--- src/rtl/jtpopeye_dma_sched.sv ---
// jtpopeye_dma_sched
//   Once per frame, on the rising edge of vertical blank, this block asks the
//   Z80 for its bus and copies LEN+1 bytes from CPU RAM into object RAM. It then
//   hands the bus back. All state advances on pxl_cen. The bus acknowledge is
//   sampled only on ticks where cpu_cen is also high.
//
// Ports
//   clk, rst          system clock, asynchronous active-high reset
//   pxl_cen, cpu_cen  pixel / CPU clock enables
//   VB                vertical blank
//   busak_n           Z80 bus acknowledge (active-low)
//   DD                CPU RAM read data
//   busrq_n           Z80 bus request (active-low)
//   AD, dma_cs        CPU RAM read address and DMA-owned chip select
//   obj_addr/_data/_we object RAM write port; the strobe is one clk wide
//   busy              high in any state other than IDLE
//   done, abort       one-clk pulses: transfer finished / transfer abandoned
//   dbg_state         current FSM state, for observation only
//
// Handshake: the bus is ours from the first cpu_cen tick that sees busak_n low
// while busrq_n is low. It is given back by raising busrq_n. We do not return
// to IDLE until a cpu_cen tick sees busak_n high again.
module jtpopeye_dma_sched #(
  parameter int          AW   = 10,
  parameter int unsigned LEN  = 10'h3FF,
  parameter logic [15:0] TOUT = 16'd512
) (
  input  logic          clk,
  input  logic          rst,
  input  logic          pxl_cen,
  input  logic          cpu_cen,
  input  logic          VB,
  input  logic          busak_n,
  input  logic [7:0]    DD,
  output logic          busrq_n,
  output logic [AW-1:0] AD,
  output logic          dma_cs,
  output logic [AW-1:0] obj_addr,
  output logic [7:0]    obj_data,
  output logic          obj_we,
  output logic          busy,
  output logic          done,
  output logic          abort,
  output logic [1:0]    dbg_state
);

  localparam logic [AW-1:0] LAST = AW'(LEN);

  typedef enum logic [1:0] {
    IDLE = 2'd0,
    REQ  = 2'd1,
    XFER = 2'd2,
    REL  = 2'd3
  } state_t;

  state_t        state, state_nx;
  logic          vb_l, vb_l_nx;
  // armed stays low until the first pxl_cen after reset. This means a VB that
  // is already high when reset is released is not seen as a rising edge.
  logic          armed, armed_nx;
  logic [15:0]   tout, tout_nx;
  logic          phase, phase_nx;
  logic          busrq_nx, dma_cs_nx, we_nx, done_nx, abort_nx;
  logic [AW-1:0] ad_nx, oaddr_nx;
  logic [7:0]    odata_nx;
  logic          vb_rise;

  assign vb_rise   = VB & ~vb_l & armed;
  assign busy      = (state != IDLE);
  assign dbg_state = state;

  always_ff @(posedge clk or posedge rst) begin
    if (rst) begin
      state    <= IDLE;
      vb_l     <= 1'b0;
      armed    <= 1'b0;
      tout     <= '0;
      phase    <= 1'b0;
      busrq_n  <= 1'b1;
      dma_cs   <= 1'b0;
      AD       <= '0;
      obj_addr <= '0;
      obj_data <= '0;
      obj_we   <= 1'b0;
      done     <= 1'b0;
      abort    <= 1'b0;
    end else begin
      state    <= state_nx;
      vb_l     <= vb_l_nx;
      armed    <= armed_nx;
      tout     <= tout_nx;
      phase    <= phase_nx;
      busrq_n  <= busrq_nx;
      dma_cs   <= dma_cs_nx;
      AD       <= ad_nx;
      obj_addr <= oaddr_nx;
      obj_data <= odata_nx;
      obj_we   <= we_nx;
      done     <= done_nx;
      abort    <= abort_nx;
    end
  end

  always_comb begin
    // Pulse outputs default low, so each pulse lasts exactly one clk.
    state_nx  = state;
    vb_l_nx   = vb_l;
    armed_nx  = armed;
    tout_nx   = tout;
    phase_nx  = phase;
    busrq_nx  = busrq_n;
    dma_cs_nx = dma_cs;
    ad_nx     = AD;
    oaddr_nx  = obj_addr;
    odata_nx  = obj_data;
    we_nx     = 1'b0;
    done_nx   = 1'b0;
    abort_nx  = 1'b0;
    if (pxl_cen) begin
      vb_l_nx  = VB;
      armed_nx = 1'b1;
      case (state)
        IDLE: begin
          if (vb_rise) begin
            state_nx = REQ;
            busrq_nx = 1'b0;
            tout_nx  = '0;
          end
        end
        REQ: begin
          // Losing VB or running out of time takes priority over an ack
          // that arrives on the same tick.
          if (!VB || tout == TOUT) begin
            state_nx  = REL;
            abort_nx  = 1'b1;
            busrq_nx  = 1'b1;
            dma_cs_nx = 1'b0;
          end else if (cpu_cen && !busak_n) begin
            state_nx  = XFER;
            dma_cs_nx = 1'b1;
            ad_nx     = '0;
            phase_nx  = 1'b0;
          end else begin
            tout_nx = tout + 16'd1;
          end
        end
        XFER: begin
          if (!VB) begin
            state_nx  = REL;
            abort_nx  = 1'b1;
            busrq_nx  = 1'b1;
            dma_cs_nx = 1'b0;
          end else if (!phase) begin
            // Phase 0 gives the RAM one tick with AD held steady.
            phase_nx = 1'b1;
          end else begin
            oaddr_nx = AD;
            odata_nx = DD;
            we_nx    = 1'b1;
            if (AD == LAST) begin
              state_nx  = REL;
              done_nx   = 1'b1;
              busrq_nx  = 1'b1;
              dma_cs_nx = 1'b0;
            end else begin
              ad_nx    = AD + 1'b1;
              phase_nx = 1'b0;
            end
          end
        end
        REL: begin
          busrq_nx  = 1'b1;
          dma_cs_nx = 1'b0;
          if (cpu_cen && busak_n) state_nx = IDLE;
        end
        default: state_nx = IDLE;
      endcase
    end
  end

endmodule
--- config.mk ---
export PLATFORM = ihp-sg13g2
export DESIGN_NAME = jtpopeye_dma_sched
export DESIGN_NICKNAME = d
export VERILOG_FILES = /design/src/rtl/jtpopeye_dma_sched.sv
export SDC_FILE = /design/constraint.sdc
export NUM_CORES = 1
export LEC_CHECK = 0
export BUFFER_PORTS_ARGS = -buffer_cell sg13g2_buf_4
export CORE_ASPECT_RATIO = 0.8
export CORE_MARGIN = 24
export CORE_UTILIZATION = 45
export CTS_CLUSTER_SIZE = 5
export DETAILED_ROUTE_END_ITERATION = 8
export PLACE_DENSITY = 0.67
export SLEW_MARGIN = 10
export SYNTH_ARGS = -nofsm -noshare
export SYNTH_HDL_FRONTEND = slang
export SYNTH_SLANG_ARGS = --single-unit
--- constraint.sdc ---
create_clock -name clk -period 2.4 [get_ports clk]
set_clock_uncertainty 0.05 [all_clocks]
set_input_delay 0.24 -clock clk [delete_from_list [all_inputs] [get_ports clk]]
set_output_delay 0.24 -clock clk [all_outputs]
set_load 0.1 [all_outputs]
==> results of run 1 <==
## metal layers
metal / routed length, um / up-vias / part of all wire (%)
Metal5: 0 / - / 0
Metal4: 83 / 0 / 0.89
Metal3: 4865 / 29 / 52
Metal2: 4349 / 1071 / 47
Metal1: - / 1190 / -
## synthesized netlist by cell type, drive strengths merged
cell,count
a22oi,6
and3,4
dfrbpq,54
and4,2
and2,9
nand4,11
nand3b,3
nor3,5
nor2,22
nor2b,3
nor4,10
a21o,9
or4,2
buf,12
a21oi,9
nand2,27
o21ai,26
mux2,19
inv,26
nand3,16
xnor2,7
a221oi,2
nand2b,5
or2,2
## state kept, by name, summed over array words and instances (netlist names)
name and cells:
dma_cs 1, obj_addr 10, AD 10, vb_l 1
phase 1, tout 16, busrq_n 1, abort 1
done 1, armed 1, dbg_state 2, obj_data 8
obj_we 1
## cell type report
class | instances | area share (%)
Clock inverter | 2 | 0.1850
Clock buffer | 9 | 2.219
Inverter | 26 | 2.435
Multi-Input combinational cell | 199 | 35.76
Timing Repair Buffer | 68 | 14.46
Sequential cell | 54 | 44.94
## critical path, stage by stage, from the launching register on
cell and delay (ps):
dfrbpq_1 220, buf_1 150, nand2b_1 160, nor2_1 150, nand2_2 150, inv_2 130
buf_1 230, mux2_1 210
## path summary, 6_finish.rpt
path	startpoint	to	cells past startpoint
max	dbg_state[0]	obj_data[5]	7
min	pxl_cen	vb_l	2
max reg2reg	dbg_state[0]	obj_data[5]	7
min reg2reg	obj_addr[8]	obj_addr[8]	2
max in group asynchronous	rst	phase	5
min in group asynchronous	rst	tout[11]	2
## power by group through the flow
stage	logic, W	registers, W	clock network [W]
after global routing	0.00170	0.00182	0.000378
after global placement	0.00162	0.00181	0
after CTS	0.00163	0.00179	0.000342
after floorplan	0.000494	0.00250	0
after detailed placement	0.00163	0.00181	0
final	0.00162	0.00179	0.000333
## metrics by stage
step	setup slack, ps	hold WS [ps]	area [um^2]
5_1_grt	659.7	111.3	5886
2_1_floorplan	786.9	230.2	5010
3_3_place_gp	823.3	226.2	5744
3_5_place_dp	802.5	232.9	5744
6_report	818.3	138.1	5886
4_1_cts	800.3	130.1	5886
## cell families after synthesis
logic type	Yosys count	share of synthesized area (%)
simple gates	121	22.60
flops	54	52.81
compound gates	52	10.50
buf+inv	38	5.180
mux	19	6.882
xor+xnor	7	2.028
==> results.json, run 1 <==
{
  "outcome": "finished clean",
  "maxCapViolCount": 0,
  "p_leak_nw": 333.7,
  "power.internal_w": 0.002222,
  "stdcell_count": 358,
  "p_total_w": 0.003747,
  "combPwrFrac_pct": 43.3,
  "yosysSeqAreaShare_pct": 52.81,
  "cts-resized-gates": 0,
  "overflow": 0,
  "start_util_pct": 46.96,
  "port_buffers": 49,
  "fp-row-count": 24,
  "post_synth_main_area_contributors": "dfrbpq_1 (53%), mux2_1 (6.9%), o21ai_1 (4.7%)",
  "h-tree-depth": 3,
  "multi_input_area_mm2": 0.002105,
  "dp_hpwl_mm": 7.227,
  "layout_commonest_cell": "buf_4",
  "grt_pass1_vias": 2395,
  "die_height_um": 142.4,
  "grt_use_metal4_pct": 0,
  "via_per_inst": 6.397,
  "path_clk_slew_ps": 50,
  "routed_wl_mm": 9.298,
  "fin_nets": 372,
  "synth_cell_type_count": 31,
  "syn_area_per_cell_um2": 17.21,
  "drv_fanout": 0,
  "start_kind": "flip-flop",
  "power_density_mw_per_mm2": 636.6,
  "drtPass1Iterations": 4,
  "ant_nets": 0,
  "ctsRootBufferMaster": "buf_4",
  "grt_pass1_wl_mm": 14.91,
  "synthesis.nets": 305,
  "p_sw_w": 0.001525,
  "grt_max_degree": 9,
  "taps": 0,
  "die_area_mm2": 0.02363,
  "postCtsSetupBuffers": 0,
  "p_clk_share_pct": 8.9,
  "grt_util_all_layers_pct": 5.451,
  "cp-end-kind": "flip-flop",
  "synth_top_area_share_pct": 52.81,
  "yosys.area.top_type": "dfrbpq_1",
  "rsz0062_at_grt": "false",
  "core-area_mm2": 0.01067,
  "clock_latency_ps": 240,
  "drc": 0,
  "fmax_ghz": 0.6322,
  "final-seq-area_mm2": 0.002645,
  "clockBufferDepth": 2,
  "swShare_pct": 40.69,
  "fin_crit_ps": 1582,
  "hold_violations": 0,
  "gr-usage-metal2_pct": 11.63,
  "drt-initial-drc-count": 123,
  "synth_seq_cells": 54,
  "area_growth_pct": 17.49,
  "gp_congestion": 0.5120,
  "tightestPinTransition_ps": 378.5,
  "die_w_um": 166.0,
  "final_cell_mix": "buf_4 (58), dfrbpq_1 (54), inv_1 (27)",
  "gr-usage-metal3_pct": 10.29,
  "hp-class": "input port to flip-flop",
  "numPlacedInstances": 347,
  "path_class": "flip-flop to flip-flop",
  "numCtsBuffers": 9,
  "crit_required_ps": 2460,
  "post-route-util_pct": 55.17,
  "top_usage_layer": "Metal2",
  "slew_viol_final": 0,
  "setup_viol": 0,
  "antenna_found_initial": 0,
  "nFillCells": 571,
  "synth_area_mm2": 0.005010,
  "cp_max_fo": 8,
  "wl_per_cell_um": 25.97,
  "synth_warnings": 1,
  "min_period_over_period_pct": 65.90,
  "vias": 2290,
  "holdBufCountCts": 0,
  "cp.arrival_ps": 1650,
  "cts_tree": "built",
  "io_pins": 50,
  "antenna_cells": 0,
  "regToRegSetupSlack_ps": 820,
  "slew_headroom_pct": 84.91,
  "seqPwrFrac_pct": 47.8,
  "clock-sinks": 54,
  "synthCells": 291,
  "drive_gt1_share_pct": 18.16,
  "setup_tns_ps": 0,
  "ir_drop_mv": 10.69
}
Power figures use the tool's default switching activity.
==> run 2, diff against run 1 <==
--- a/config.mk
+++ b/config.mk
@@ -5,6 +5,7 @@
 export SDC_FILE = /design/constraint.sdc
 export NUM_CORES = 1
 export LEC_CHECK = 0
+export ABC_AREA = 1
 export BUFFER_PORTS_ARGS = -buffer_cell sg13g2_buf_4
 export CORE_ASPECT_RATIO = 0.8
 export CORE_MARGIN = 24
==> constraint.sdc (replaced) <==
create_clock -name clk -period 1.6 [get_ports clk]
set_clock_uncertainty 0.05 [all_clocks]
set_input_delay 0.16 -clock clk [delete_from_list [all_inputs] [get_ports clk]]
set_output_delay 0.16 -clock clk [all_outputs]
set_load 0.1 [all_outputs]
==> results.json, run 2 <==
{
  "yosys.area_share.simple_pct": 26.86,
  "dp_slack_ps": 107.6,
  "start_util_pct": 48.29,
  "start_kind": "flip-flop",
  "die_w_um": 164.4,
  "die_height_um": 141.1,
  "numPlacedInstances": 389,
  "cp-end-kind": "flip-flop",
  "worst_slack_ps": 167.9,
  "routed_wl_mm": 9.105,
  "drive_gt1_share_pct": 20.00,
  "clock-sinks": 54,
  "core-area_mm2": 0.01010,
  "clock_latency_ps": 230,
  "reg_top3": "tout (16), AD (10), obj_addr (10)",
  "synth_top_flop_cell": "dfrbpq_1",
  "grt_pass1_wl_mm": 14.44,
  "fin_nets": 415,
  "antenna_found_initial": 0,
  "synth_xor_area_share_pct": 0,
  "hp-class": "input port to flip-flop",
  "fp-row-count": 23,
  "largest_reg_flops": 16,
  "synth_top_area_share_pct": 54.24,
  "grt_util_all_layers_pct": 5.492,
  "min_period_over_period_pct": 89.51,
  "taps": 0,
  "hold_violations": 0,
  "fmax_ghz": 0.6983,
  "top_register": "tout",
  "drv_fanout": 0,
  "cts_tree": "built",
  "slew_headroom_pct": 90.37,
  "drc": 0,
  "yosysSeqAreaShare_pct": 54.24,
  "via_per_inst": 5.635,
  "ant_nets": 0,
  "vias": 2282,
  "post-route-util_pct": 59.00,
  "yosys.area.top_type": "dfrbpq_1",
  "synth_warnings": 1,
  "worstPathCellList": "nand2_2 -> nor3_2 -> nand3_1 -> nor3_2 -> nand3_1 -> nand2_1 -> nand2_2 -> nand2_2 -> buf_1 -> nand2_1 -> nand2_1",
  "max_stage_delay_ps": 230,
  "synth_comb_area_leader": "simple AND/OR/NAND/NOR gates",
  "maxCapViolCount": 0,
  "stdcell_count": 405,
  "dp_hpwl_mm": 7.196,
  "overflow": 0,
  "post_synth_main_area_contributors": "dfrbpq_1 (54%), nand2_1 (8.5%), nand3_1 (6.3%)",
  "path_class": "flip-flop to flip-flop",
  "slew_viol_final": 0,
  "final_cell_area_mm2": 0.005958,
  "synthCells": 320,
  "setup_viol": 0,
  "syn_area_per_cell_um2": 15.24,
  "holdBufCountCts": 0,
  "drtPass1Iterations": 5,
  "ir_drop_mv": 7.026,
  "synth_seq_cells": 54,
  "clockBufferDepth": 2,
  "synthesis.nets": 334,
  "h-tree-depth": 3,
  "synth-compound-area-share_pct": 8.929,
  "yosysMostFrequentCell": "nand2_1",
  "numCtsBuffers": 9,
  "port_buffers": 49,
  "synth_mux_area_share_pct": 3.720,
  "area_growth_pct": 22.17,
  "path_clk_slew_ps": 50,
  "antenna_cells": 0,
  "cp_max_fo": 6,
  "power_density_mw_per_mm2": 759.0,
  "outcome": "finished clean",
  "ctsRootBufferMaster": "buf_4",
  "die_area_mm2": 0.02320,
  "rsz0062_at_grt": "false",
  "layout_commonest_cell": "buf_4",
  "fin_crit_ps": 1432,
  "cp.arrival_ps": 1500,
  "drt-initial-drc-count": 121,
  "gp_congestion": 0.5100,
  "synth_cell_type_count": 20,
  "synthTopCellsByCount": "nand2_1 (57), dfrbpq_1 (54), inv_1 (44)",
  "setup_tns_ps": 0,
  "grt_max_degree": 9,
  "p_leak_nw": 285.7,
  "io_pins": 50,
  "wl_per_cell_um": 22.48,
  "tightestPinTransition_ps": 241.4,
  "grt_pass1_vias": 2390,
  "crit_required_ps": 1670,
  "synth_area_mm2": 0.004877,
  "final_cell_mix": "buf_4 (59), nand2_1 (57), dfrbpq_1 (48)",
  "crit_slowest_cell": "dfrbpq_2",
  "placedInstanceArea_mm2": 0.005772
}
-- run 2: cell types whose count changed after synthesis, sizes merged, moves of 13 or more --
cell	delta
nand2	+33
inv	+21
nand3	+18
a21oi	+13
-- run 2: final timing paths --
kind	from	end	slack, ps	cells past startpoint
hold / removal	pxl_cen	vb_l	40	2
max in group asynchronous	rst	armed	880	4
setup reg to reg	AD[0]	AD[6]	170	11
min in group asynchronous	rst	obj_data[4]	160	2
hold reg to reg	busrq_n	busrq_n	240	2
setup / recovery	AD[0]	AD[6]	170	11
-- run 2: what timing repair did --
action                                  in CTS  in global routing
gates resized for setup                      0                  2
endpoints found under the setup margin       0                  7
setup buffers                                0                  1
-- run 2: cell type report --
| class | count | area [um^2] |
|---|---|---|
| flip-flops and latches | 54 | 2656 |
| clock inverters | 2 | 10.89 |
| repair buffers | 76 | 934.4 |
| inverters | 47 | 263.1 |
| multi-input cells | 213 | 1934 |
| clock buffers | 13 | 159.7 |
| fillers | 571 | 4140 |
-- run 2: metrics by stage --
stage	hold slack (ps)	power, W
floorplan	190.9	0.003516
global placement	229.9	0.004009
detailed placement	233.8	0.004027
CTS	26.63	0.004560
global route	22.67	0.004723
finish	42.50	0.004522
-- run 2: kinds of logic after synthesis --
family | Yosys count
AOI/OAI and AO/OA | 48
buffers and inverters | 53
DFF | 54
muxes | 10
and+or+nand+nor | 155
-- run 2: routing by layer --
layer | up-vias | track usage, % | routed length (um)
Metal4 | 0 | 0 | 55
Metal2 | 1016 | 12.07 | 4500
Metal5 | - | 0 | 0
Metal1 | 1252 | - | -
Metal3 | 14 | 10.07 | 4549
-- run 2: worst max-delay path, delay by kind of cell, from the launching register on --
kind	cells	cell delay (ps)
and+or+nand+nor	10	900
DFF	1	230
buffers and inverters	1	140
-- run 2: report_power, final --
group	internal (W)	switching (W)
Combinational	0.000481	0.00121
Clock	0.000239	0.000294
Sequential	0.00218	0.000122
Total	0.00290	0.00163
==> run 3, diff against run 2 <==
--- a/config.mk
+++ b/config.mk
@@ -12,7 +12,7 @@
 export CORE_UTILIZATION = 45
 export CTS_CLUSTER_SIZE = 5
 export DETAILED_ROUTE_END_ITERATION = 8
-export PLACE_DENSITY = 0.67
+export PLACE_DENSITY = 0.71
 export SLEW_MARGIN = 10
 export SYNTH_ARGS = -nofsm -noshare
 export SYNTH_HDL_FRONTEND = slang
==> results.json, run 3 (same netlist as run 2, synthesis figures left out) <==
{
  "start_kind": "flip-flop",
  "slew_viol_final": 0,
  "ctsRootBufferMaster": "buf_4",
  "layout_commonest_cell": "buf_4",
  "die_area_mm2": 0.02320,
  "clockBufferDepth": 2,
  "ir_drop_mv": 8.681,
  "io_pins": 50,
  "wl_per_cell_um": 22.21,
  "drt-initial-drc-count": 146,
  "nFillCells": 556,
  "power_density_mw_per_mm2": 757.5,
  "whs_ps": 48.51,
  "fin_nets": 417,
  "setup_viol": 0,
  "grt_max_degree": 9,
  "p_total_w": 0.004514,
  "reg_top3": "tout (16), AD (10), obj_addr (10)",
  "p_leak_nw": 287.0,
  "final_cell_mix": "buf_4 (59), nand2_1 (57), dfrbpq_1 (48)",
  "max_stage_delay_ps": 240,
  "cts-resized-gates": 0,
  "drtPass1Iterations": 4,
  "top_register": "tout",
  "path_class": "flip-flop to flip-flop",
  "grt_pass1_vias": 2376,
  "path_clk_slew_ps": 50,
  "drv_fanout": 0,
  "grt_pass1_wl_mm": 14.41,
  "antenna_cells": 0,
  "core-area_mm2": 0.01010,
  "start_util_pct": 48.29,
  "drc": 0,
  "grt_util_all_layers_pct": 5.483,
  "fin_crit_ps": 1406,
  "setup_tns_ps": 0,
  "worstPathCellList": "nor2_1 -> inv_2 -> nand2_1 -> nor2b_1 -> nor2_1 -> nor2b_1 -> buf_2 -> buf_1 -> nand3_1 -> o21ai_1",
  "fp-row-count": 23,
  "area_growth_pct": 22.17,
  "port_buffers": 49,
  "overflow": 0,
  "clock-sinks": 54,
  "hp-class": "input port to flip-flop",
  "numCtsBuffers": 9,
  "min_period_over_period_pct": 87.86,
  "maxCapViolCount": 0,
  "h-tree-depth": 3,
  "cp_max_fo": 7,
  "die_height_um": 141.1,
  "crit_required_ps": 1660,
  "ant_nets": 0,
  "gp_congestion": 0.4886,
  "crit_slowest_cell": "dfrbpq_2",
  "rsz0062_at_grt": "false",
  "taps": 0,
  "cts_tree": "built",
  "vias": 2283,
  "routed_wl_mm": 9.040,
  "via_per_inst": 5.609,
  "postCtsSetupBuffers": 0,
  "cp-end-kind": "flip-flop",
  "largest_reg_flops": 16,
  "cp.arrival_ps": 1470,
  "dp_hpwl_mm": 7.201,
  "outcome": "finished clean",
  "clock_latency_ps": 240,
  "drive_gt1_share_pct": 19.90,
  "hold_violations": 0,
  "holdBufCountCts": 0,
  "tightestPinTransition_ps": 262.7,
  "slew_headroom_pct": 89.52,
  "fmax_ghz": 0.7114,
  "antenna_found_initial": 0,
  "die_w_um": 164.4
}
-- run 3: through the flow --
step | utilization [%] | std cells | worst slack, ps | cell area, um^2
floorplan | - | 320 | 13.88 | 4890
global placement | 57.24 | 392 | 208.7 | 5781
detailed placement | 57.24 | 392 | 161.2 | 5781
CTS | 58.93 | 407 | 134.8 | 5951
global route | 59.00 | 407 | 13.56 | 5958
finish | 59.00 | 407 | 194.2 | 5958
-- run 3: where the power goes --
group,total (W),switching (W),internal [W]
registers,0.00229,0.000115,0.00218
clock network,0.000542,0.000303,0.000240
logic,0.00168,0.00121,0.000472
total,0.00451,0.00163,0.00289
-- run 3: final timing paths --
path	start	end	slack [ps]	depth (start not counted)
setup / recovery	dbg_state[0]	tout[4]	190	10
setup reg to reg	dbg_state[0]	tout[4]	190	10
hold reg to reg	busrq_n	busrq_n	240	2
max in group asynchronous	rst	obj_addr[2]	900	4
hold / removal	pxl_cen	vb_l	50	2
min in group asynchronous	rst	obj_we	130	2
-- run 3: area by class of cell --
type | instances | area (um^2) | area share [%]
clock buffer | 13 | 159.7 | 2.680
clock inverter | 2 | 10.89 | 0.1827
inverter | 47 | 263.1 | 4.415
multi-input combinational | 213 | 1934 | 32.46
sequential | 54 | 2656 | 44.58
timing repair buffer | 78 | 934.4 | 15.68
-- run 3: metal layers --
metal   routed length, um  up-vias  GRT usage, %
Metal5                  0        -             0
Metal4                 55        0             0
Metal3               4308       14         9.369
Metal2               4676     1007         12.92
Metal1                  -     1262             -
-- run 3: critical path: cells and delay by family (launching register included) --
family | cells | cell delay, ps
simple gates | 6 | 620
buf+inv | 3 | 320
flops | 1 | 240
compound gates | 1 | 50
